File: config.mk
export PLATFORM = asap7
export DESIGN_NAME = cdb_arbiter_flat
export DESIGN_NICKNAME = d
export VERILOG_FILES = /design/src/rtl/cdb_arbiter_pkg.sv /design/src/rtl/cdb_arbiter_if.sv /design/src/rtl/cdb_arbiter_fifo.sv /design/src/rtl/cdb_arbiter.sv /design/src/flat_wrapper.sv
export SDC_FILE = /design/constraint.sdc
export NUM_CORES = 1
export LEC_CHECK = 0
export BUFFER_PORTS_ARGS = -buffer_cell BUFx2_ASAP7_75t_R
export CORE_ASPECT_RATIO = 0.6
export CORE_MARGIN = 1
export CORE_UTILIZATION = 53
export CORNER = TC
export CTS_BUF_LIST = BUFx4_ASAP7_75t_R BUFx8_ASAP7_75t_R BUFx16f_ASAP7_75t_R
export CTS_CLUSTER_DIAMETER = 40
export DETAILED_ROUTE_END_ITERATION = 10
export PLACE_DENSITY = 0.82
export SLEW_MARGIN = 40
export SYNTH_ARGS = -nofsm -noshare
export SYNTH_HDL_FRONTEND = slang
export SYNTH_SLANG_ARGS = --single-unit
File: constraint.sdc
# times in ps, capacitances in fF
create_clock -name clk -period 240 [get_ports clk]
set_clock_uncertainty 5 [all_clocks]
set_input_delay 0 -clock clk [delete_from_list [all_inputs] [get_ports clk]]
set_output_delay 0 -clock clk [all_outputs]
set_load 0.5 [all_outputs]
File: src/rtl/cdb_arbiter_pkg.sv
// cdb_arbiter_pkg: shared ROB sizing, CDB source IDs and counter-width helper
package cdb_arbiter_pkg;
    localparam int ROB_POS_WID = 4;
    localparam int ROB_SIZE    = 1 << ROB_POS_WID;
    typedef enum logic {SRC_ALU = 1'b0, SRC_LSB = 1'b1} src_e;
    function automatic int cnt_w(input int depth);
        return $clog2(depth + 1);
    endfunction
endpackage

File: src/rtl/cdb_arbiter_if.sv
// cdb_arbiter_if: ALU/LSB result offers in, ready back, registered CDB broadcast out
//   master: producer/consumer side (drives *_valid and payloads, sees ready and cdb_*)
//   slave : arbiter side (sees offers, drives *_ready and cdb_*)
interface cdb_arbiter_if import cdb_arbiter_pkg::*; #(parameter int ROB_POS_W = ROB_POS_WID);
    logic                 alu_valid;
    logic [ROB_POS_W-1:0] alu_rob_pos;
    logic [31:0]          alu_val;
    logic                 alu_jump;
    logic [31:0]          alu_pc;
    logic                 alu_ready;
    logic                 lsb_valid;
    logic [ROB_POS_W-1:0] lsb_rob_pos;
    logic [31:0]          lsb_val;
    logic                 lsb_ready;
    logic                 cdb_valid;
    logic                 cdb_src;
    logic [ROB_POS_W-1:0] cdb_rob_pos;
    logic [31:0]          cdb_val;
    logic                 cdb_jump;
    logic [31:0]          cdb_pc;
    modport master (
        output alu_valid, alu_rob_pos, alu_val, alu_jump, alu_pc, lsb_valid, lsb_rob_pos, lsb_val,
        input  alu_ready, lsb_ready, cdb_valid, cdb_src, cdb_rob_pos, cdb_val, cdb_jump, cdb_pc
    );
    modport slave (
        input  alu_valid, alu_rob_pos, alu_val, alu_jump, alu_pc, lsb_valid, lsb_rob_pos, lsb_val,
        output alu_ready, lsb_ready, cdb_valid, cdb_src, cdb_rob_pos, cdb_val, cdb_jump, cdb_pc
    );
endinterface

File: src/rtl/cdb_arbiter_fifo.sv
// cdb_fifo: D-entry FIFO with enable freeze and synchronous flush
//   clk, rst_n : clock, async active-low reset
//   en         : global enable, all state frozen when low
//   flush      : synchronous clear of pointers and count (when en)
//   push/din   : write (caller guarantees not full)
//   pop        : read (caller guarantees not empty)
//   dout/count : head entry (comb from storage) and occupancy
module cdb_fifo #(
    parameter int W  = 8,
    parameter int D  = 2,
    parameter int CW = $clog2(D + 1)
) (
    input  logic          clk,
    input  logic          rst_n,
    input  logic          en,
    input  logic          flush,
    input  logic          push,
    input  logic [W-1:0]  din,
    input  logic          pop,
    output logic [W-1:0]  dout,
    output logic [CW-1:0] count
);
    localparam int AW = $clog2(D);
    logic [W-1:0]  mem [D];
    logic [AW-1:0] wr_ptr, rd_ptr;
    assign dout = mem[rd_ptr];
    always_ff @(posedge clk)
        if (en && push && !flush) mem[wr_ptr] <= din;
    // D is a power of two, so pointers wrap naturally on overflow
    always_ff @(posedge clk or negedge rst_n) begin
        if (!rst_n) begin
            wr_ptr <= '0;
            rd_ptr <= '0;
            count  <= '0;
        end else if (en) begin
            if (flush) begin
                wr_ptr <= '0;
                rd_ptr <= '0;
                count  <= '0;
            end else begin
                if (push) wr_ptr <= wr_ptr + AW'(1);
                if (pop) rd_ptr <= rd_ptr + AW'(1);
                count <= count + CW'(push) - CW'(pop);
            end
        end
    end
endmodule

File: src/rtl/cdb_arbiter.sv
// cdb_arbiter: round-robin merge of ALU and LSB results onto one registered CDB
//   clk, rst_n : clock, async active-low reset
//   rdy        : global enable, low freezes everything
//   rollback   : flush both queues and drop this cycle's offers
//   bus        : ALU/LSB offers and ready, cdb_* broadcast (see cdb_arbiter_if)
module cdb_arbiter import cdb_arbiter_pkg::*; #(
    parameter int ROB_POS_W = ROB_POS_WID,
    parameter int QDEPTH    = 2
) (
    input logic            clk,
    input logic            rst_n,
    input logic            rdy,
    input logic            rollback,
    cdb_arbiter_if.slave   bus
);
    localparam int CW = cnt_w(QDEPTH);
    localparam int AW = 65 + ROB_POS_W;
    localparam int LW = 32 + ROB_POS_W;
    logic [CW-1:0] alu_cnt, lsb_cnt;
    logic [AW-1:0] alu_head;
    logic [LW-1:0] lsb_head;
    logic          alu_push, lsb_push, alu_pop, lsb_pop, a_has, l_has, gnt_lsb, go;
    src_e          last_grant;
    assign bus.alu_ready = rdy && (alu_cnt < CW'(QDEPTH));
    assign bus.lsb_ready = rdy && (lsb_cnt < CW'(QDEPTH));
    assign go       = rdy && !rollback;
    assign alu_push = bus.alu_valid && bus.alu_ready && !rollback;
    assign lsb_push = bus.lsb_valid && bus.lsb_ready && !rollback;
    assign a_has    = alu_cnt != '0;
    assign l_has    = lsb_cnt != '0;
    // On a tie the source that lost last time wins; otherwise whoever has data
    assign gnt_lsb  = l_has && (!a_has || last_grant == SRC_ALU);
    assign alu_pop  = go && a_has && !gnt_lsb;
    assign lsb_pop  = go && gnt_lsb;
    cdb_fifo #(.W(AW), .D(QDEPTH), .CW(CW)) u_alu_q (
        .clk(clk), .rst_n(rst_n), .en(rdy), .flush(rollback), .push(alu_push),
        .din({bus.alu_jump, bus.alu_pc, bus.alu_val, bus.alu_rob_pos}),
        .pop(alu_pop), .dout(alu_head), .count(alu_cnt)
    );
    cdb_fifo #(.W(LW), .D(QDEPTH), .CW(CW)) u_lsb_q (
        .clk(clk), .rst_n(rst_n), .en(rdy), .flush(rollback), .push(lsb_push),
        .din({bus.lsb_val, bus.lsb_rob_pos}),
        .pop(lsb_pop), .dout(lsb_head), .count(lsb_cnt)
    );
    always_ff @(posedge clk or negedge rst_n) begin
        if (!rst_n) begin
            last_grant      <= SRC_LSB;
            bus.cdb_valid   <= 1'b0;
            bus.cdb_src     <= 1'b0;
            bus.cdb_rob_pos <= '0;
            bus.cdb_val     <= '0;
            bus.cdb_jump    <= 1'b0;
            bus.cdb_pc      <= '0;
        end else if (rdy) begin
            bus.cdb_valid <= go && (a_has || l_has);
            if (go && (a_has || l_has)) begin
                last_grant      <= src_e'(gnt_lsb);
                bus.cdb_src     <= gnt_lsb;
                bus.cdb_rob_pos <= gnt_lsb ? lsb_head[ROB_POS_W-1:0] : alu_head[ROB_POS_W-1:0];
                bus.cdb_val     <= gnt_lsb ? lsb_head[ROB_POS_W +: 32] : alu_head[ROB_POS_W +: 32];
                bus.cdb_pc      <= gnt_lsb ? 32'd0 : alu_head[ROB_POS_W+32 +: 32];
                bus.cdb_jump    <= !gnt_lsb && alu_head[ROB_POS_W+64];
            end
        end
    end
endmodule

File: src/flat_wrapper.sv
// flat-port wrapper written by rule: the top's interface ports become plain ports
module cdb_arbiter_flat import cdb_arbiter_pkg::*;
#(
    parameter int ROB_POS_W = ROB_POS_WID,
    parameter int QDEPTH    = 2
)
  (clk, rst_n, rdy, rollback, bus_alu_valid, bus_alu_rob_pos, bus_alu_val, bus_alu_jump, bus_alu_pc, bus_lsb_valid, bus_lsb_rob_pos, bus_lsb_val, bus_alu_ready, bus_lsb_ready, bus_cdb_valid, bus_cdb_src, bus_cdb_rob_pos, bus_cdb_val, bus_cdb_jump, bus_cdb_pc);
  cdb_arbiter_if #(.ROB_POS_W(ROB_POS_W)) bus_i ();
  input logic clk;
  input logic rst_n;
  input logic rdy;
  input logic rollback;
  input wire logic [$bits(bus_i.alu_valid)-1:0] bus_alu_valid;
  input wire logic [$bits(bus_i.alu_rob_pos)-1:0] bus_alu_rob_pos;
  input wire logic [$bits(bus_i.alu_val)-1:0] bus_alu_val;
  input wire logic [$bits(bus_i.alu_jump)-1:0] bus_alu_jump;
  input wire logic [$bits(bus_i.alu_pc)-1:0] bus_alu_pc;
  input wire logic [$bits(bus_i.lsb_valid)-1:0] bus_lsb_valid;
  input wire logic [$bits(bus_i.lsb_rob_pos)-1:0] bus_lsb_rob_pos;
  input wire logic [$bits(bus_i.lsb_val)-1:0] bus_lsb_val;
  output wire logic [$bits(bus_i.alu_ready)-1:0] bus_alu_ready;
  output wire logic [$bits(bus_i.lsb_ready)-1:0] bus_lsb_ready;
  output wire logic [$bits(bus_i.cdb_valid)-1:0] bus_cdb_valid;
  output wire logic [$bits(bus_i.cdb_src)-1:0] bus_cdb_src;
  output wire logic [$bits(bus_i.cdb_rob_pos)-1:0] bus_cdb_rob_pos;
  output wire logic [$bits(bus_i.cdb_val)-1:0] bus_cdb_val;
  output wire logic [$bits(bus_i.cdb_jump)-1:0] bus_cdb_jump;
  output wire logic [$bits(bus_i.cdb_pc)-1:0] bus_cdb_pc;
  assign bus_i.alu_valid = bus_alu_valid;
  assign bus_i.alu_rob_pos = bus_alu_rob_pos;
  assign bus_i.alu_val = bus_alu_val;
  assign bus_i.alu_jump = bus_alu_jump;
  assign bus_i.alu_pc = bus_alu_pc;
  assign bus_i.lsb_valid = bus_lsb_valid;
  assign bus_i.lsb_rob_pos = bus_lsb_rob_pos;
  assign bus_i.lsb_val = bus_lsb_val;
  assign bus_alu_ready = bus_i.alu_ready;
  assign bus_lsb_ready = bus_i.lsb_ready;
  assign bus_cdb_valid = bus_i.cdb_valid;
  assign bus_cdb_src = bus_i.cdb_src;
  assign bus_cdb_rob_pos = bus_i.cdb_rob_pos;
  assign bus_cdb_val = bus_i.cdb_val;
  assign bus_cdb_jump = bus_i.cdb_jump;
  assign bus_cdb_pc = bus_i.cdb_pc;
  cdb_arbiter #(.ROB_POS_W(ROB_POS_W), .QDEPTH(QDEPTH)) u_core (.clk(clk), .rst_n(rst_n), .rdy(rdy), .rollback(rollback), .bus(bus_i));
endmodule
File: asap7_excerpts/config.mk
# Excerpt of asap7/config.mk
# The design's config.mk overrides what is set with ?=.
export DONT_USE_CELLS          = *x1p*_ASAP7* *xp*_ASAP7*
export DONT_USE_CELLS          += SDF* ICG*
export IO_PLACER_H             ?= M4
export IO_PLACER_V             ?= M5
export MIN_ROUTING_LAYER       ?= M2
export MIN_CLK_ROUTING_LAYER   ?= M4
export MAX_ROUTING_LAYER       ?= M7
File: asap7_excerpts/tech.lef
# Excerpt of asap7/lef/asap7_tech_1x_201209.lef
LAYER M1
  TYPE ROUTING ;
  DIRECTION VERTICAL ;
  PITCH 0.036 ;
  WIDTH 0.018 ;
END M1
LAYER M2
  TYPE ROUTING ;
  DIRECTION HORIZONTAL ;
  WIDTH 0.018 ;
  PITCH 0.045 0.036 ;
END M2
LAYER M3
  TYPE ROUTING ;
  DIRECTION VERTICAL ;
  PITCH 0.036 ;
  WIDTH 0.018 ;
END M3
LAYER M4
  TYPE ROUTING ;
  DIRECTION HORIZONTAL ;
  PITCH 0.048 ;
  WIDTH 0.024 ;
END M4
LAYER M5
  TYPE ROUTING ;
  DIRECTION VERTICAL ;
  PITCH 0.048 ;
  WIDTH 0.024 ;
END M5
LAYER M6
  TYPE ROUTING ;
  DIRECTION HORIZONTAL ;
  PITCH 0.064 ;
  WIDTH 0.032 ;
END M6
LAYER M7
  TYPE ROUTING ;
  DIRECTION VERTICAL ;
  PITCH 0.064 ;
  WIDTH 0.032 ;
  TYPE ROUTING ;
  DIRECTION VERTICAL ;
END M7
# Excerpt of asap7/lef/asap7sc7p5t_28_R_1x_220121a.lef
SITE asap7sc7p5t
  CLASS CORE ;
  SIZE 0.054 BY 0.270 ;
END asap7sc7p5t
File: asap7_excerpts/setRC.tcl
# Excerpt of asap7/setRC.tcl
# Resistance in kohm and capacitance in fF, per um of wire. Final timing uses extracted values instead.
set_layer_rc -layer M2 -resistance 4.62311E-02 -capacitance 1.84542E-01
set_layer_rc -layer M3 -resistance 3.63251E-02 -capacitance 1.53955E-01
set_layer_rc -layer M4 -resistance 2.03083E-02 -capacitance 1.89434E-01
set_layer_rc -layer M5 -resistance 1.93005E-02 -capacitance 1.71593E-01
set_layer_rc -layer M6 -resistance 1.18619E-02 -capacitance 1.76146E-01
set_layer_rc -layer M7 -resistance 1.25311E-02 -capacitance 1.47030E-01
set_wire_rc -signal -resistance 3.23151E-02 -capacitance 1.73323E-01
set_wire_rc -clock -resistance 5.13971E-02 -capacitance 1.44549E-01
File: asap7_excerpts/cells.lib
/* Excerpt of the cell library that the flow read, with its values unchanged. Cells: for some kinds
   of gate, the type with the most instances after synthesis of the first run. Some cells of the
   worst setup path after layout of the first run are included. Delay tables are given for some arcs
   of that path, cut to the rows and columns near its slews and loads. Of an arc's conditions, only
   those that set its delay on the path are kept. Units and nominal conditions, the same in each
   file, are given once. Everything else is left out. */
/* asap7/lib/NLDM/asap7sc7p5t_AO_RVT_TT_nldm_211120.lib.gz */
library (asap7sc7p5t_AO_RVT_TT_nldm_211120) {
  delay_model : table_lookup;
  capacitive_load_unit (1,ff);
  leakage_power_unit : "1pW";
  time_unit : "1ps";
  voltage_unit : "1V";
  input_threshold_pct_fall : 50;
  input_threshold_pct_rise : 50;
  nom_temperature : 25;
  nom_voltage : 0.7;
  output_threshold_pct_fall : 50;
  output_threshold_pct_rise : 50;
  slew_lower_threshold_pct_fall : 10;
  slew_lower_threshold_pct_rise : 10;
  slew_upper_threshold_pct_fall : 90;
  slew_upper_threshold_pct_rise : 90;
  operating_conditions (PVT_0P7V_25C) {
    process : 1;
    temperature : 25;
    voltage : 0.7;
  }
  lu_table_template (delay_template_7x7_x1) {
    variable_1 : input_net_transition;
    variable_2 : total_output_net_capacitance;
  }
  cell (AO21x1_ASAP7_75t_R) {
    area : 0.08748;
    leakage_power () {
      value : 121.333;
    }
    pin (Y) {
      direction : output;
      function : "(A1 * A2) + (B)";
      max_capacitance : 46.08;
      timing () {
        related_pin : "B";
        timing_sense : positive_unate;
        timing_type : combinational;
        when : "(!A1 * A2)";
        cell_fall (delay_template_7x7_x1) {
          index_1 ("10, 20");
          index_2 ("0.72, 1.44");
          values ( \
            "22.0584, 25.1099", \
            "24.6174, 27.6486" \
          );
        }
      }
    }
    pin (A1) {
      direction : input;
      capacitance : 0.556025;
      rise_capacitance : 0.556025;
      fall_capacitance : 0.547479;
    }
    pin (A2) {
      direction : input;
      capacitance : 0.57002;
      rise_capacitance : 0.57002;
      fall_capacitance : 0.56961;
    }
    pin (B) {
      direction : input;
      capacitance : 0.570737;
      rise_capacitance : 0.56451;
      fall_capacitance : 0.570737;
    }
  }
}
/* asap7/lib/NLDM/asap7sc7p5t_INVBUF_RVT_TT_nldm_220122.lib.gz */
library (asap7sc7p5t_INVBUF_RVT_TT_nldm_211120) {
  lu_table_template (delay_template_7x7_x1) {
    variable_1 : input_net_transition;
    variable_2 : total_output_net_capacitance;
  }
  cell (BUFx12f_ASAP7_75t_R) {
    area : 0.26244;
    pin (Y) {
      direction : output;
      function : "A";
      max_capacitance : 368.64;
      timing () {
        related_pin : "A";
        timing_sense : positive_unate;
        timing_type : combinational;
        cell_rise (delay_template_7x7_x1) {
          index_1 ("20, 40");
          index_2 ("11.52, 23.04");
          values ( \
            "22.7676, 27.2723", \
            "27.7024, 32.2982" \
          );
        }
      }
    }
    pin (A) {
      direction : input;
      capacitance : 2.34288;
      rise_capacitance : 2.34288;
      fall_capacitance : 2.34141;
    }
  }
  cell (INVx1_ASAP7_75t_R) {
    area : 0.04374;
    leakage_power () {
      value : 51.1588;
    }
    pin (Y) {
      direction : output;
      function : "!A";
      max_capacitance : 46.08;
    }
    pin (A) {
      direction : input;
      capacitance : 0.619928;
      rise_capacitance : 0.619928;
      fall_capacitance : 0.619647;
    }
  }
}
/* asap7/lib/NLDM/asap7sc7p5t_SEQ_RVT_TT_nldm_220123.lib */
library (asap7sc7p5t_SEQ_RVT_TT_nldm_220123) {
  lu_table_template (delay_template_7x7) {
    variable_1 : input_net_transition;
    variable_2 : total_output_net_capacitance;
  }
  cell (DFFASRHQNx1_ASAP7_75t_R) {
    area : 0.37908;
    pin (QN) {
      direction : output;
      function : "IQN";
      max_capacitance : 46.08;
      timing () {
        related_pin : "CLK";
        timing_sense : non_unate;
        timing_type : rising_edge;
        cell_rise (delay_template_7x7) {
          index_1 ("10, 20");
          index_2 ("0.72, 1.44, 2.88");
          values ( \
            "53.0107, 58.1956, 66.7304", \
            "56.3661, 61.5683, 70.0939" \
          );
        }
      }
    }
    pin (CLK) {
      direction : input;
      capacitance : 0.462899;
      rise_capacitance : 0.462899;
      fall_capacitance : 0.461096;
    }
    pin (D) {
      direction : input;
      capacitance : 0.561679;
      rise_capacitance : 0.561679;
      fall_capacitance : 0.558755;
    }
    pin (RESETN) {
      direction : input;
      capacitance : 0.73979;
      rise_capacitance : 0.73979;
      fall_capacitance : 0.737324;
    }
    pin (SETN) {
      direction : input;
      capacitance : 1.07945;
      rise_capacitance : 1.07724;
      fall_capacitance : 1.07945;
    }
    ff (IQN,IQNN) {
      clear : "!SETN";
      clocked_on : "CLK";
      next_state : "!D";
      preset : "!RESETN";
    }
  }
  cell (DFFHQNx1_ASAP7_75t_R) {
    area : 0.2916;
    leakage_power () {
      value : 229.737;
    }
    pin (QN) {
      direction : output;
      function : "IQN";
      max_capacitance : 46.08;
    }
    pin (CLK) {
      direction : input;
      capacitance : 0.474736;
      rise_capacitance : 0.474467;
      fall_capacitance : 0.474736;
    }
    pin (D) {
      direction : input;
      capacitance : 0.558822;
      rise_capacitance : 0.558822;
      fall_capacitance : 0.555706;
    }
    ff (IQN,IQNN) {
      clocked_on : "CLK";
      next_state : "!D";
    }
  }
}
/* asap7/lib/NLDM/asap7sc7p5t_SIMPLE_RVT_TT_nldm_211120.lib.gz */
library (asap7sc7p5t_SIMPLE_RVT_TT_nldm_211120) {
  lu_table_template (delay_template_7x7_x1) {
    variable_1 : input_net_transition;
    variable_2 : total_output_net_capacitance;
  }
  cell (AND2x2_ASAP7_75t_R) {
    area : 0.08748;
    leakage_power () {
      value : 149.786;
    }
    pin (Y) {
      direction : output;
      function : "(A * B)";
      max_capacitance : 92.16;
    }
    pin (A) {
      direction : input;
      capacitance : 0.483326;
      rise_capacitance : 0.483326;
      fall_capacitance : 0.470103;
    }
    pin (B) {
      direction : input;
      capacitance : 0.526322;
      rise_capacitance : 0.526025;
      fall_capacitance : 0.526322;
    }
  }
  cell (AND2x4_ASAP7_75t_R) {
    area : 0.1458;
    pin (Y) {
      direction : output;
      function : "(A * B)";
      max_capacitance : 184.32;
      timing () {
        related_pin : "A";
        timing_sense : positive_unate;
        timing_type : combinational;
        cell_rise (delay_template_7x7_x1) {
          index_1 ("5, 10, 20, 40");
          index_2 ("2.88, 5.76");
          values ( \
            "19.0612, 22.6542", \
            "20.2724, 23.8726", \
            "22.5396, 26.1256", \
            "26.273, 29.9718" \
          );
        }
      }
    }
    pin (A) {
      direction : input;
      capacitance : 1.02282;
      rise_capacitance : 1.02282;
      fall_capacitance : 1.00014;
    }
    pin (B) {
      direction : input;
      capacitance : 0.986417;
      rise_capacitance : 0.98545;
      fall_capacitance : 0.986417;
    }
  }
  cell (AND4x2_ASAP7_75t_R) {
    area : 0.11664;
    pin (Y) {
      direction : output;
      function : "(A * B * C * D)";
      max_capacitance : 92.16;
      timing () {
        related_pin : "B";
        timing_sense : positive_unate;
        timing_type : combinational;
        cell_rise (delay_template_7x7_x1) {
          index_1 ("10, 20");
          index_2 ("2.88, 5.76");
          values ( \
            "40.0818, 47.7807", \
            "42.3004, 49.9744" \
          );
        }
      }
    }
    pin (A) {
      direction : input;
      capacitance : 0.594102;
      rise_capacitance : 0.593134;
      fall_capacitance : 0.594102;
    }
    pin (B) {
      direction : input;
      capacitance : 0.551155;
      rise_capacitance : 0.551155;
      fall_capacitance : 0.540222;
    }
    pin (C) {
      direction : input;
      capacitance : 0.548683;
      rise_capacitance : 0.548683;
      fall_capacitance : 0.536434;
    }
    pin (D) {
      direction : input;
      capacitance : 0.565816;
      rise_capacitance : 0.565816;
      fall_capacitance : 0.553128;
    }
  }
  cell (NOR2x1_ASAP7_75t_R) {
    area : 0.08748;
    leakage_power () {
      value : 82.0628;
    }
    pin (Y) {
      direction : output;
      function : "(!A * !B)";
      max_capacitance : 46.08;
      timing () {
        related_pin : "B";
        timing_sense : negative_unate;
        timing_type : combinational;
        cell_fall (delay_template_7x7_x1) {
          index_1 ("20, 40");
          index_2 ("0.72, 1.44");
          values ( \
            "11.6821, 14.8341", \
            "15.2783, 19.5744" \
          );
        }
      }
    }
    pin (A) {
      direction : input;
      capacitance : 1.00136;
      rise_capacitance : 0.963743;
      fall_capacitance : 1.00136;
    }
    pin (B) {
      direction : input;
      capacitance : 1.01718;
      rise_capacitance : 1.01718;
      fall_capacitance : 1.01471;
    }
  }
}
* Cells and area after synthesis of the first run, for the excerpt's cell types
Instances and area:
- AO21x1 | number 267, total area 23.357 um^2
- NOR2x1 | number 214, total area 18.721 um^2
- DFFHQNx1 | number 210, total area 61.236 um^2
- AND2x2 | number 112, total area 9.798 um^2
- INVx1 | number 81, total area 3.543 um^2
- DFFASRHQNx1 | number 80, total area 30.326 um^2
- BUFx12f | number 12, total area 3.149 um^2
- AND4x2 | number 2, total area 0.233 um^2
- other types (22) | number 277, total area 31.318 um^2
- total | number 1255, total area 181.681 um^2

* Cell delays on the worst setup path of the routed design of the first run
Extracted parasitics: loads include the wires, and delays are computed at the effective capacitance, not at the whole load.
Launch: path type flip-flop to flip-flop, launch clock arrival 85.3 ps
Arc by arc:
- DFFASRHQNx1 | arc CLK->QN, edge in and out rise->rise, input wire delay 0.0 ps, input slew 18.4 ps, load capacitance 1.49 fF, arc delay 61.3 ps, output arrival 146.6 ps
- BUFx3 | arc A->Y, edge in and out rise->rise, input wire delay 0.1 ps, input slew 26.7 ps, load capacitance 4.19 fF, arc delay 26.4 ps, output arrival 173.1 ps
- AND2x4 | arc A->Y, edge in and out rise->rise, input wire delay 0.3 ps, input slew 17.1 ps, load capacitance 2.19 fF, arc delay 21.0 ps, output arrival 194.3 ps
- AND4x2 | arc B->Y, edge in and out rise->rise, input wire delay 0.1 ps, input slew 10.1 ps, load capacitance 5.08 fF, arc delay 45.8 ps, output arrival 240.2 ps
- BUFx12f | arc A->Y, edge in and out rise->rise, input wire delay 0.4 ps, input slew 34.1 ps, load capacitance 19.30 fF, arc delay 27.5 ps, output arrival 268.1 ps
- BUFx12f | arc A->Y, edge in and out rise->rise, input wire delay 5.2 ps, input slew 27.4 ps, load capacitance 15.06 fF, arc delay 25.0 ps, output arrival 298.3 ps
- NOR2x1 | arc B->Y, edge in and out rise->fall, input wire delay 3.1 ps, input slew 20.4 ps, load capacitance 1.10 fF, arc delay 13.4 ps, output arrival 314.8 ps
- AO21x1 | arc B->Y, edge in and out fall->fall, input wire delay 0.1 ps, input slew 17.5 ps, load capacitance 0.76 fF, arc delay 24.1 ps, output arrival 339.0 ps
At the end point: arrival time 339.1 ps, required time 311.9 ps, slack -27.2 ps

==> results of run 1 <==
metrics by stage:
step	setup TNS [ps]	worst slack (ps)	area [um2]	total power, uW	cells
final	-4860	-27.2	268	7620	2215
after floorplan	-2343	-17.7	193	5550	1334
after global placement	-2008	-17.7	207	6040	1612
after global routing	-6293	-30.6	268	7810	2215
after detailed placement	-2771	-20.3	207	6100	1612
after CTS	-3322	-19.7	245	7270	1988
report_power, final:
part           internal (uW)  switching, uW  total, uW
Combinational           1980           1350       3330
Sequential              2610            647       3260
Clock                    522            514       1040
area by class of cell:
| cell class | count | area, um2 | area share (%) |
|---|---|---|---|
| flip-flops and latches | 290 | 91.6 | 34.1 |
| multi-input cells | 784 | 84.4 | 31.4 |
| repair buffers | 847 | 75.5 | 28.1 |
| clock buffers | 22 | 5.82 | 2.17 |
| inverters | 82 | 3.62 | 1.35 |
| tie cells | 80 | 3.50 | 1.30 |
| well taps | 104 | 3.03 | 1.13 |
| clock inverters | 6 | 0.977 | 0.364 |
worst paths after layout:
| check | start | end | cells past startpoint |
|---|---|---|---|
| worst max register to register | u_core.u_alu_q.count[1]$_DFFE_PN0P_ | u_core.u_alu_q.mem[0][9]$_DFFE_PP_ | 7 |
| min in group clk | bus_alu_val[8] | u_core.u_alu_q.mem[0][12]$_DFFE_PP_ | 6 |
| max in group asynchronous | rst_n | u_core.last_grant$_DFFE_PN1P_ | 9 |
| worst min register to register | u_core.bus.cdb_pc[11]$_DFFE_PN0P_ | u_core.bus.cdb_pc[11]$_DFFE_PN0P_ | 1 |
| worst max-delay path | u_core.u_alu_q.count[1]$_DFFE_PN0P_ | u_core.u_alu_q.mem[0][9]$_DFFE_PP_ | 7 |
| worst min-delay path | rst_n | u_core.bus.cdb_val[9]$_DFFE_PN0P_ | 7 |
timing repair:
action	CTS	global route
hold buffers	332	196
endpoints found under the setup margin	266	289
pin swaps	5	13
endpoints found under the hold margin	301	117
cloned	11	17
setup buffers	5	12
resized for setup	75	95
logic make-up after synthesis:
family / count (synthesis) / share of synthesized area (%)
other: 1 / 0.0241
xor gates and xnor gates: 2 / 0.177
and+or+nand+nor: 340 / 16.5
DFF: 290 / 50.4
buffers and inverters: 180 / 7.82
AOI/OAI and AO/OA: 442 / 25.1
flip-flops by register name, indices dropped and copies added (netlist names):
name	count
u_core.bus.cdb_pc	32
u_core.u_lsb_q.wr_ptr	1
u_core.bus.cdb_valid	1
u_core.bus.cdb_jump	1
u_core.bus.cdb_src	1
u_core.u_lsb_q.count	2
u_core.u_alu_q.mem	138
u_core.u_alu_q.rd_ptr	1
u_core.bus.cdb_val	32
u_core.u_alu_q.count	2
u_core.bus.cdb_rob_pos	4
u_core.u_alu_q.wr_ptr	1
u_core.last_grant	1
u_core.u_lsb_q.mem	72
u_core.u_lsb_q.rd_ptr	1
cells in the final DEF (no fill, tap or decap), types with 3 or more instances in the layout:
| master | instances |
|---|---|
| BUFx2 | 710 |
| AO21x1 | 266 |
| DFFHQNx1 | 210 |
| NOR2x2 | 141 |
| AND2x2 | 110 |
| INVx1 | 80 |
| DFFASRHQNx1 | 80 |
| TIEHIx1 | 80 |
| NOR2x1 | 73 |
| BUFx6f | 43 |
| OA211x2 | 39 |
| AO221x1 | 39 |
| BUFx12f | 39 |
| AOI21x1 | 37 |
| BUFx3 | 35 |
| OAI22x1 | 33 |
| AO21x2 | 20 |
| BUFx16f | 19 |
| BUFx4f | 10 |
| BUFx8 | 7 |
| INVx2 | 5 |
| AND4x2 | 4 |
| NAND2x2 | 3 |
| OAI21x1 | 3 |
metal layers:
layer	track usage [%]	vias to the layer above	routed length, um
M2	27.4	8304	1630
M4	2.59	201	637
M6	0	0	0
M5	2.52	0	190
M7	0	-	0
M1	-	5816	-
M3	26.3	1219	2640
worst reg2reg max path, stage delays in order, from the launching register on:
cell	delay, ps
DFFASRHQNx1	61
BUFx3	27
AND2x4	21
AND4x2	46
BUFx12f	28
BUFx12f	30
NOR2x1	16
AO21x1	24
==> flow_summary.json, run 1 <==
{
  "status": "finished with violations",
  "start_util_pct": 54.2,
  "ys_seq_area_share_pct": 50.4,
  "io_buffers": 183,
  "fin_nets": 2212,
  "period_share_pct": 111,
  "finalHoldViolations": 3,
  "maxCapViolCount": 0,
  "vias": 15500,
  "rrSetupSlack_ps": -27,
  "die-area_um2": 423,
  "peakVddDrop_mv": 10.0,
  "synthFlopType": "DFFHQNx1",
  "yosysWarnings": 1,
  "fillCellCount": 1204,
  "routed_wl_mm": 5.09,
  "syn-instance-count": 1255,
  "grt_max_degree": 43,
  "synth.avg_cell_area_um2": 0.145,
  "overflow": 0,
  "finalMaxSlewViolations": 0,
  "cp-end-kind": "register",
  "p_leak_uw": 0.242,
  "setup_viol": 282,
  "cts_buffers": 16,
  "cp_max_fo": 16,
  "hpwl_mm": 2.70,
  "synth_area_um2": 182,
  "fmax_mhz": 3740,
  "rows": 52,
  "io_pins": 184,
  "drive_gt1_share_pct": 56.9,
  "die_h_um": 16.3,
  "track_usage_pct": 12.1,
  "chipWidth_um": 25.9,
  "slew_headroom_pct": 81.5,
  "fin_hold_ws_ps": -2.26,
  "synthToLayoutAreaGrowth_pct": 47.7,
  "first_global_vias": 13500,
  "slowest_delay_ps": 61,
  "core_area_um2": 335,
  "crit_slowest_cell": "DFFASRHQNx1",
  "async_reset_ff_share_pct": 27.6,
  "post-route-min-period_ps": 267,
  "synth_cell_type_count": 30,
  "fin_ws_ps": -27.2,
  "dr.pass1.iters": 4,
  "worst_pin_slew_ps": 59.2,
  "drtAntennaViolNets": 0,
  "vias_per_cell": 7.02,
  "cp.required_ps": 312,
  "hold_path.class": "primary input to async pin",
  "synth_seq_cells": 290,
  "worstPathArrival_ps": 339,
  "synthTopCellsByCount": "AO21x1, NOR2x1, DFFHQNx1",
  "cts_tree": "done",
  "fin_util_pct": 80.1,
  "rsz0062_at_grt": "yes",
  "startpoint_type": "register",
  "clock_latency_ps": 89,
  "synthDominantCellAreaShare_pct": 33.7,
  "path_class": "register to register",
  "violations": "negative hold slack, negative setup slack",
  "cp_num_buf_inv": 3,
  "cts_root_buf": "BUFx8",
  "drtIter0Drc": 410,
  "wire_per_inst_um": 2.30,
  "clock_sinks": 290,
  "cts.clk_slew.worst_paths_ps": 24,
  "cts_buffer_depth": 3,
  "crit_top_cell": "BUFx12f",
  "p_per_area_nw_per_um2": 28400,
  "diodes": 0,
  "yosysTopAreaCell": "DFFHQNx1",
  "cp_cell_sequence": "BUFx3, AND2x4, AND4x2, BUFx12f, BUFx12f, NOR2x1, AO21x1",
  "yosysMostFrequentCell": "AO21x1",
  "h-tree-depth": 1,
  "gp_congestion": 0.581,
  "critical-path-top-delay-family": "simple AND/OR/NAND/NOR gates",
  "grt_pass1_wl_mm": 6.75,
  "synth_area_leaders": "DFFHQNx1, DFFASRHQNx1, AO21x1",
  "post-route-drc-count": 0
}
(Power assumes the default switching activity.)
==> inputs of run 2 (changes only) <==
- SETUP_SLACK_MARGIN: not set -> 20.0
- TNS_END_PERCENT: not set -> 10
==> flow_summary.json, run 2 (synthesis results as in run 1) <==
{
  "fin_ws_ps": -25.4,
  "wl_m2_mm": 1.59,
  "cts_buffers": 15,
  "finalHoldViolations": 0,
  "slew_headroom_pct": 68.5,
  "m3_length_mm": 2.35,
  "start_util_pct": 54.2,
  "finalMaxSlewViolations": 0,
  "synthToLayoutAreaGrowth_pct": 36.3,
  "path_class": "register to register",
  "startpoint_type": "register",
  "wl_m4_um": 584,
  "die-area_um2": 423,
  "hold_path.class": "primary input to register",
  "cp_max_fo": 22,
  "fmax_mhz": 3770,
  "cp.required_ps": 299,
  "post-route-min-period_ps": 265,
  "reg_top3": "u_core.u_alu_q.mem (138), u_core.u_lsb_q.mem (72)",
  "period_share_pct": 111,
  "p_leak_uw": 0.205,
  "h-tree-depth": 1,
  "cts_root_buf": "BUFx8",
  "violations": "negative setup slack",
  "chipWidth_um": 25.9,
  "cp-end-kind": "register",
  "track_usage_pct": 11.8,
  "cts_tree": "done",
  "setup_viol": 287,
  "grt_max_degree": 55,
  "vias": 15000,
  "post-route-drc-count": 0,
  "io_pins": 184,
  "fin_nets": 2151,
  "clock_sinks": 290,
  "first_global_vias": 13200,
  "fin_setup_tns_ps": -3912,
  "dr.pass1.iters": 5,
  "p_per_area_nw_per_um2": 28700,
  "drtIter0Drc": 405,
  "diodes": 0,
  "top_register": "u_core.u_alu_q.mem",
  "clock_latency_ps": 88,
  "worstPathArrival_ps": 325,
  "io_buffers": 183,
  "overflow": 0,
  "largest_reg_flops": 138,
  "worst_pin_slew_ps": 101,
  "maxCapViolCount": 0,
  "routed_wl_mm": 4.70,
  "rows": 52,
  "gp_congestion": 0.572,
  "mostFrequentLayoutCells": "BUFx2, AO21x1, DFFHQNx1, NOR2x1, AND2x2",
  "finalPower_uw": 7120,
  "vias_per_cell": 6.97,
  "status": "finished with violations",
  "hpwl_mm": 2.62,
  "die_h_um": 16.3,
  "final_common_cell": "BUFx2",
  "drive_gt1_share_pct": 49.0,
  "wire_per_inst_um": 2.18,
  "rsz0062_at_grt": "yes",
  "drtAntennaViolNets": 0,
  "peakVddDrop_mv": 9.15,
  "fin_util_pct": 73.9,
  "cts.clk_slew.worst_paths_ps": 21,
  "grt_pass1_wl_mm": 6.54,
  "core_area_um2": 335,
  "cts_buffer_depth": 3
}
==> run 2: cell count changes in the layout (fill, tap and decap cells not counted), moves of 6 or more <==
cell     previous run  this run
BUFx3              35        29
NOR2x2            141         6
BUFx4f             10         2
NOR2x1             73       208
BUFx12f            39         9
BUFx6f             43        25
==> run 2: cell type report <==
cell class	count	area, um2
clock buffers	21	5.35
repair buffers	787	63.6
well taps	104	3.03
fillers	1491	87.6
inverters	82	3.62
multi-input cells	784	76.5
tie cells	80	3.50
clock inverters	5	0.467
flip-flops and latches	290	91.6
==> run 2: path summary, 6_finish.rpt <==
path                                                startpoint                                 end  slack [ps]  depth (start not counted)
max in group asynchronous                                rst_n    u_core.bus.cdb_pc[9]$_DFFE_PN0P_         144                          8
setup / recovery           u_core.u_lsb_q.count[1]$_DFFE_PN0P_   u_core.bus.cdb_pc[29]$_DFFE_PN0P_         -25                          6
hold reg to reg               u_core.bus.cdb_pc[7]$_DFFE_PN0P_    u_core.bus.cdb_pc[7]$_DFFE_PN0P_          52                          1
min in group asynchronous                                rst_n       u_core.last_grant$_DFFE_PN1P_           5                          7
setup reg to reg           u_core.u_lsb_q.count[1]$_DFFE_PN0P_   u_core.bus.cdb_pc[29]$_DFFE_PN0P_         -25                          6
hold / removal                              bus_lsb_rob_pos[0]  u_core.u_lsb_q.mem[1][0]$_DFFE_PP_        0.05                          6
==> run 2: worst max-delay path, cell delays in order (launching register included) <==
cell and delay [ps]:
DFFASRHQNx1 74, NAND2x2 23, OA211x2 39, BUFx12f 25, NAND2x2 20, BUFx12f 27
OAI22x1 18
==> run 2: metal layers <==
layer / vias up / share of wire, % / track usage [%]
M1: 5693 / - / -
M6: 0 / 0 / 0
M7: - / 0 / 0
M3: 1192 / 50 / 24.4
M4: 181 / 12 / 2.99
M5: 2 / 3.6 / 2.27
M2: 7935 / 34 / 27.8
==> run 2: what timing repair did <==
action / CTS / global route
gates cloned: 1 / 5
pin swaps: 8 / 9
resized for setup: 16 / 24
hold buffers: 323 / 207
hold endpoints to repair: 301 / 112
endpoints found under the setup margin: 292 / 292
setup buffers: 1 / 6
==> run 2: per-stage QoR <==
stage          instance area, um2  hold WS (ps)  cells  setup WS (ps)
2_1_floorplan                 186         -31.7   1334          -17.7
3_3_place_gp                  199          1.56   1584          -20.8
3_5_place_dp                  199          2.53   1584          -25.0
4_1_cts                       230         -68.4   1935          -19.3
5_1_grt                       248        -0.246   2153          -30.0
6_report                      248        0.0521   2153          -25.4
==> run 2: power by group <==
part           internal [uW]  switching (uW)  leakage, uW  total (uW)
clock network            476             495      0.00877         971
logic                   1760            1260        0.134        3020
registers               2610             517       0.0621        3120
==> inputs of run 3 (changes only) <==
- CORE_ASPECT_RATIO: 0.6 -> not set
- REMOVE_ABC_BUFFERS: not set -> 1
==> flow_summary.json, run 3 (synthesis results as in run 1) <==
{
  "status": "finished with violations",
  "violations": "negative setup slack",
  "diodes": 0,
  "combPwrFrac_pct": 41.7,
  "wl_m2_mm": 1.52,
  "fin_ws_ps": -33.7,
  "post-route-drc-count": 0,
  "drtIter0Drc": 354,
  "drive_gt1_share_pct": 51.7,
  "cp.required_ps": 320,
  "finalInstanceArea_um2": 257,
  "track_usage_pct": 12.9,
  "maxCapViolCount": 0,
  "fin_util_pct": 75.9,
  "period_share_pct": 114,
  "setup_viol": 283,
  "switchingPower_uw": 2360,
  "wl_m4_um": 633,
  "p_leak_uw": 0.218,
  "clock_sinks": 290,
  "path_class": "register to register",
  "chipWidth_um": 20.5,
  "grt.m4_usage_pct": 3.14,
  "slew_headroom_pct": 58.3,
  "worst_pin_slew_ps": 133,
  "peakVddDrop_mv": 11.1,
  "seq_area_um2": 91.6,
  "crit_slowest_cell": "DFFASRHQNx1",
  "fmax_mhz": 3650,
  "gp_congestion": 0.545,
  "dr.pass1.iters": 5,
  "cts_buffers": 35,
  "crit_top_cell": "BUFx3",
  "p_per_area_nw_per_um2": 28900,
  "synthToLayoutAreaGrowth_pct": 41.7,
  "post-route-min-period_ps": 274,
  "mostFrequentLayoutCells": "BUFx2, AO21x1, DFFHQNx1, NOR2x1, AND2x2",
  "worstPathArrival_ps": 354,
  "rsz0062_at_grt": "yes",
  "vias_per_cell": 6.89,
  "largest_reg_flops": 138,
  "pwr-share-clk_pct": 15.8,
  "cts_root_buf": "BUFx4",
  "first_global_vias": 13700,
  "cp-end-kind": "register",
  "reg_top3": "u_core.u_alu_q.mem (138), u_core.u_lsb_q.mem (72)",
  "hpwl_mm": 2.62,
  "die-area_um2": 421,
  "h-tree-depth": 2,
  "dp_cells": 1637,
  "io_pins": 184,
  "overflow": 0,
  "routed_wl_mm": 5.15,
  "die_h_um": 20.5,
  "core_area_um2": 339,
  "top_register": "u_core.u_alu_q.mem",
  "fin_hold_ws_ps": 6.24,
  "hold_path.class": "primary input to register",
  "slowest_delay_ps": 60,
  "grt_use_m3_pct": 28.9,
  "clock_latency_ps": 93,
  "start_util_pct": 53.6,
  "wire_per_inst_um": 2.27,
  "fin_nets": 2219,
  "place_area_um2": 202,
  "final_common_cell": "BUFx2",
  "finalHoldViolations": 0,
  "startpoint_type": "register",
  "vias": 15600,
  "io_buffers": 183,
  "cts_buffer_depth": 3,
  "fillCellCount": 1294,
  "fin_setup_tns_ps": -5107,
  "cp_max_fo": 13,
  "grt_max_degree": 52,
  "finalMaxSlewViolations": 0,
  "multi_input_area_um2": 77.3,
  "m2_usage_pct": 27.2,
  "finalNonFillerCells": 2269,
  "m3_length_mm": 2.79,
  "cp_cell_sequence": "BUFx3, AND2x4, AND4x2, BUFx3, BUFx16f, NOR2x1, AO21x1",
  "p_seq_share_pct": 42.5,
  "rows": 68,
  "drtAntennaViolNets": 0,
  "cts_tree": "done",
  "top_usage_layer": "M3",
  "p_int_uw": 5070,
  "p_sw_share_pct": 31.7,
  "grt_pass1_wl_mm": 6.99,
  "cts.clk_slew.worst_paths_ps": 16
}
==> run 3: cell count changes in the layout (fill, tap and decap cells not counted), sizes merged <==
cell  delta
BUF     +86
INV      -2
==> run 3: critical path, delay by kind of cell (launching register included) <==
kind            cells  cell delay (ps)
flops               1               60
simple gates        3               87
buf+inv             3               74
compound gates      1               27
==> run 3: final timing paths <==
check                                                    start  cells after the start  slack [ps]                                  end
setup / recovery           u_core.u_alu_q.count[1]$_DFFE_PN0P_                      7         -34  u_core.u_alu_q.mem[0][13]$_DFFE_PP_
hold / removal                                        rollback                      7           6    u_core.u_lsb_q.wr_ptr$_DFFE_PN0P_
setup reg to reg           u_core.u_alu_q.count[1]$_DFFE_PN0P_                      7         -34  u_core.u_alu_q.mem[0][13]$_DFFE_PP_
hold reg to reg               u_core.bus.cdb_pc[6]$_DFFE_PN0P_                      1          52     u_core.bus.cdb_pc[6]$_DFFE_PN0P_
max in group asynchronous                                rst_n                      8         121    u_core.bus.cdb_val[7]$_DFFE_PN0P_
min in group asynchronous                                rst_n                      7          12    u_core.bus.cdb_pc[15]$_DFFE_PN0P_
==> run 3: power by group through the flow <==
stage | Clock (uW) | Sequential [uW] | Combinational, uW
after CTS | 1160 | 3110 | 2890
final | 1170 | 3160 | 3090
after global routing | 1220 | 3180 | 3210
after global placement | 0 | 3140 | 2700
after detailed placement | 0 | 3150 | 2740
after floorplan | 0 | 3130 | 2090
==> run 3: metal layers <==
metal	vias to the layer above	part of all wire, %
M7	-	0.12
M6	4	0
M5	4	3.9
M4	206	12
M3	1303	54
M2	8276	30
M1	5845	-
==> run 3: through the flow <==
step           total power (uW)  setup WS (ps)
6_report                   7430          -33.7
5_1_grt                    7610          -38.4
3_5_place_dp               5890          -23.5
3_3_place_gp               5840          -18.5
4_1_cts                    7160          -25.6
2_1_floorplan              5210           -324
==> run 3: repair_timing <==
action | 4_1_cts | 5_1_grt
resized for setup | 55 | 35
hold endpoints to repair | 301 | 113
hold buffers | 344 | 204
cloned | 7 | 5
setup buffers | 5 | 5
setup endpoints to repair | 292 | 292
pin swaps | 37 | 1
==> run 3: final cells by class <==
cell class                      count  share of cell area [%]
Sequential cell                   290                    35.6
Multi-Input combinational cell    784                    30.1
Timing Repair Buffer              835                    26.7
Clock buffer                       59                    3.33
Tap cell                          136                    1.54
Inverter                           82                    1.41
Tie cell                           80                    1.36
Clock inverter                      3                  0.0736
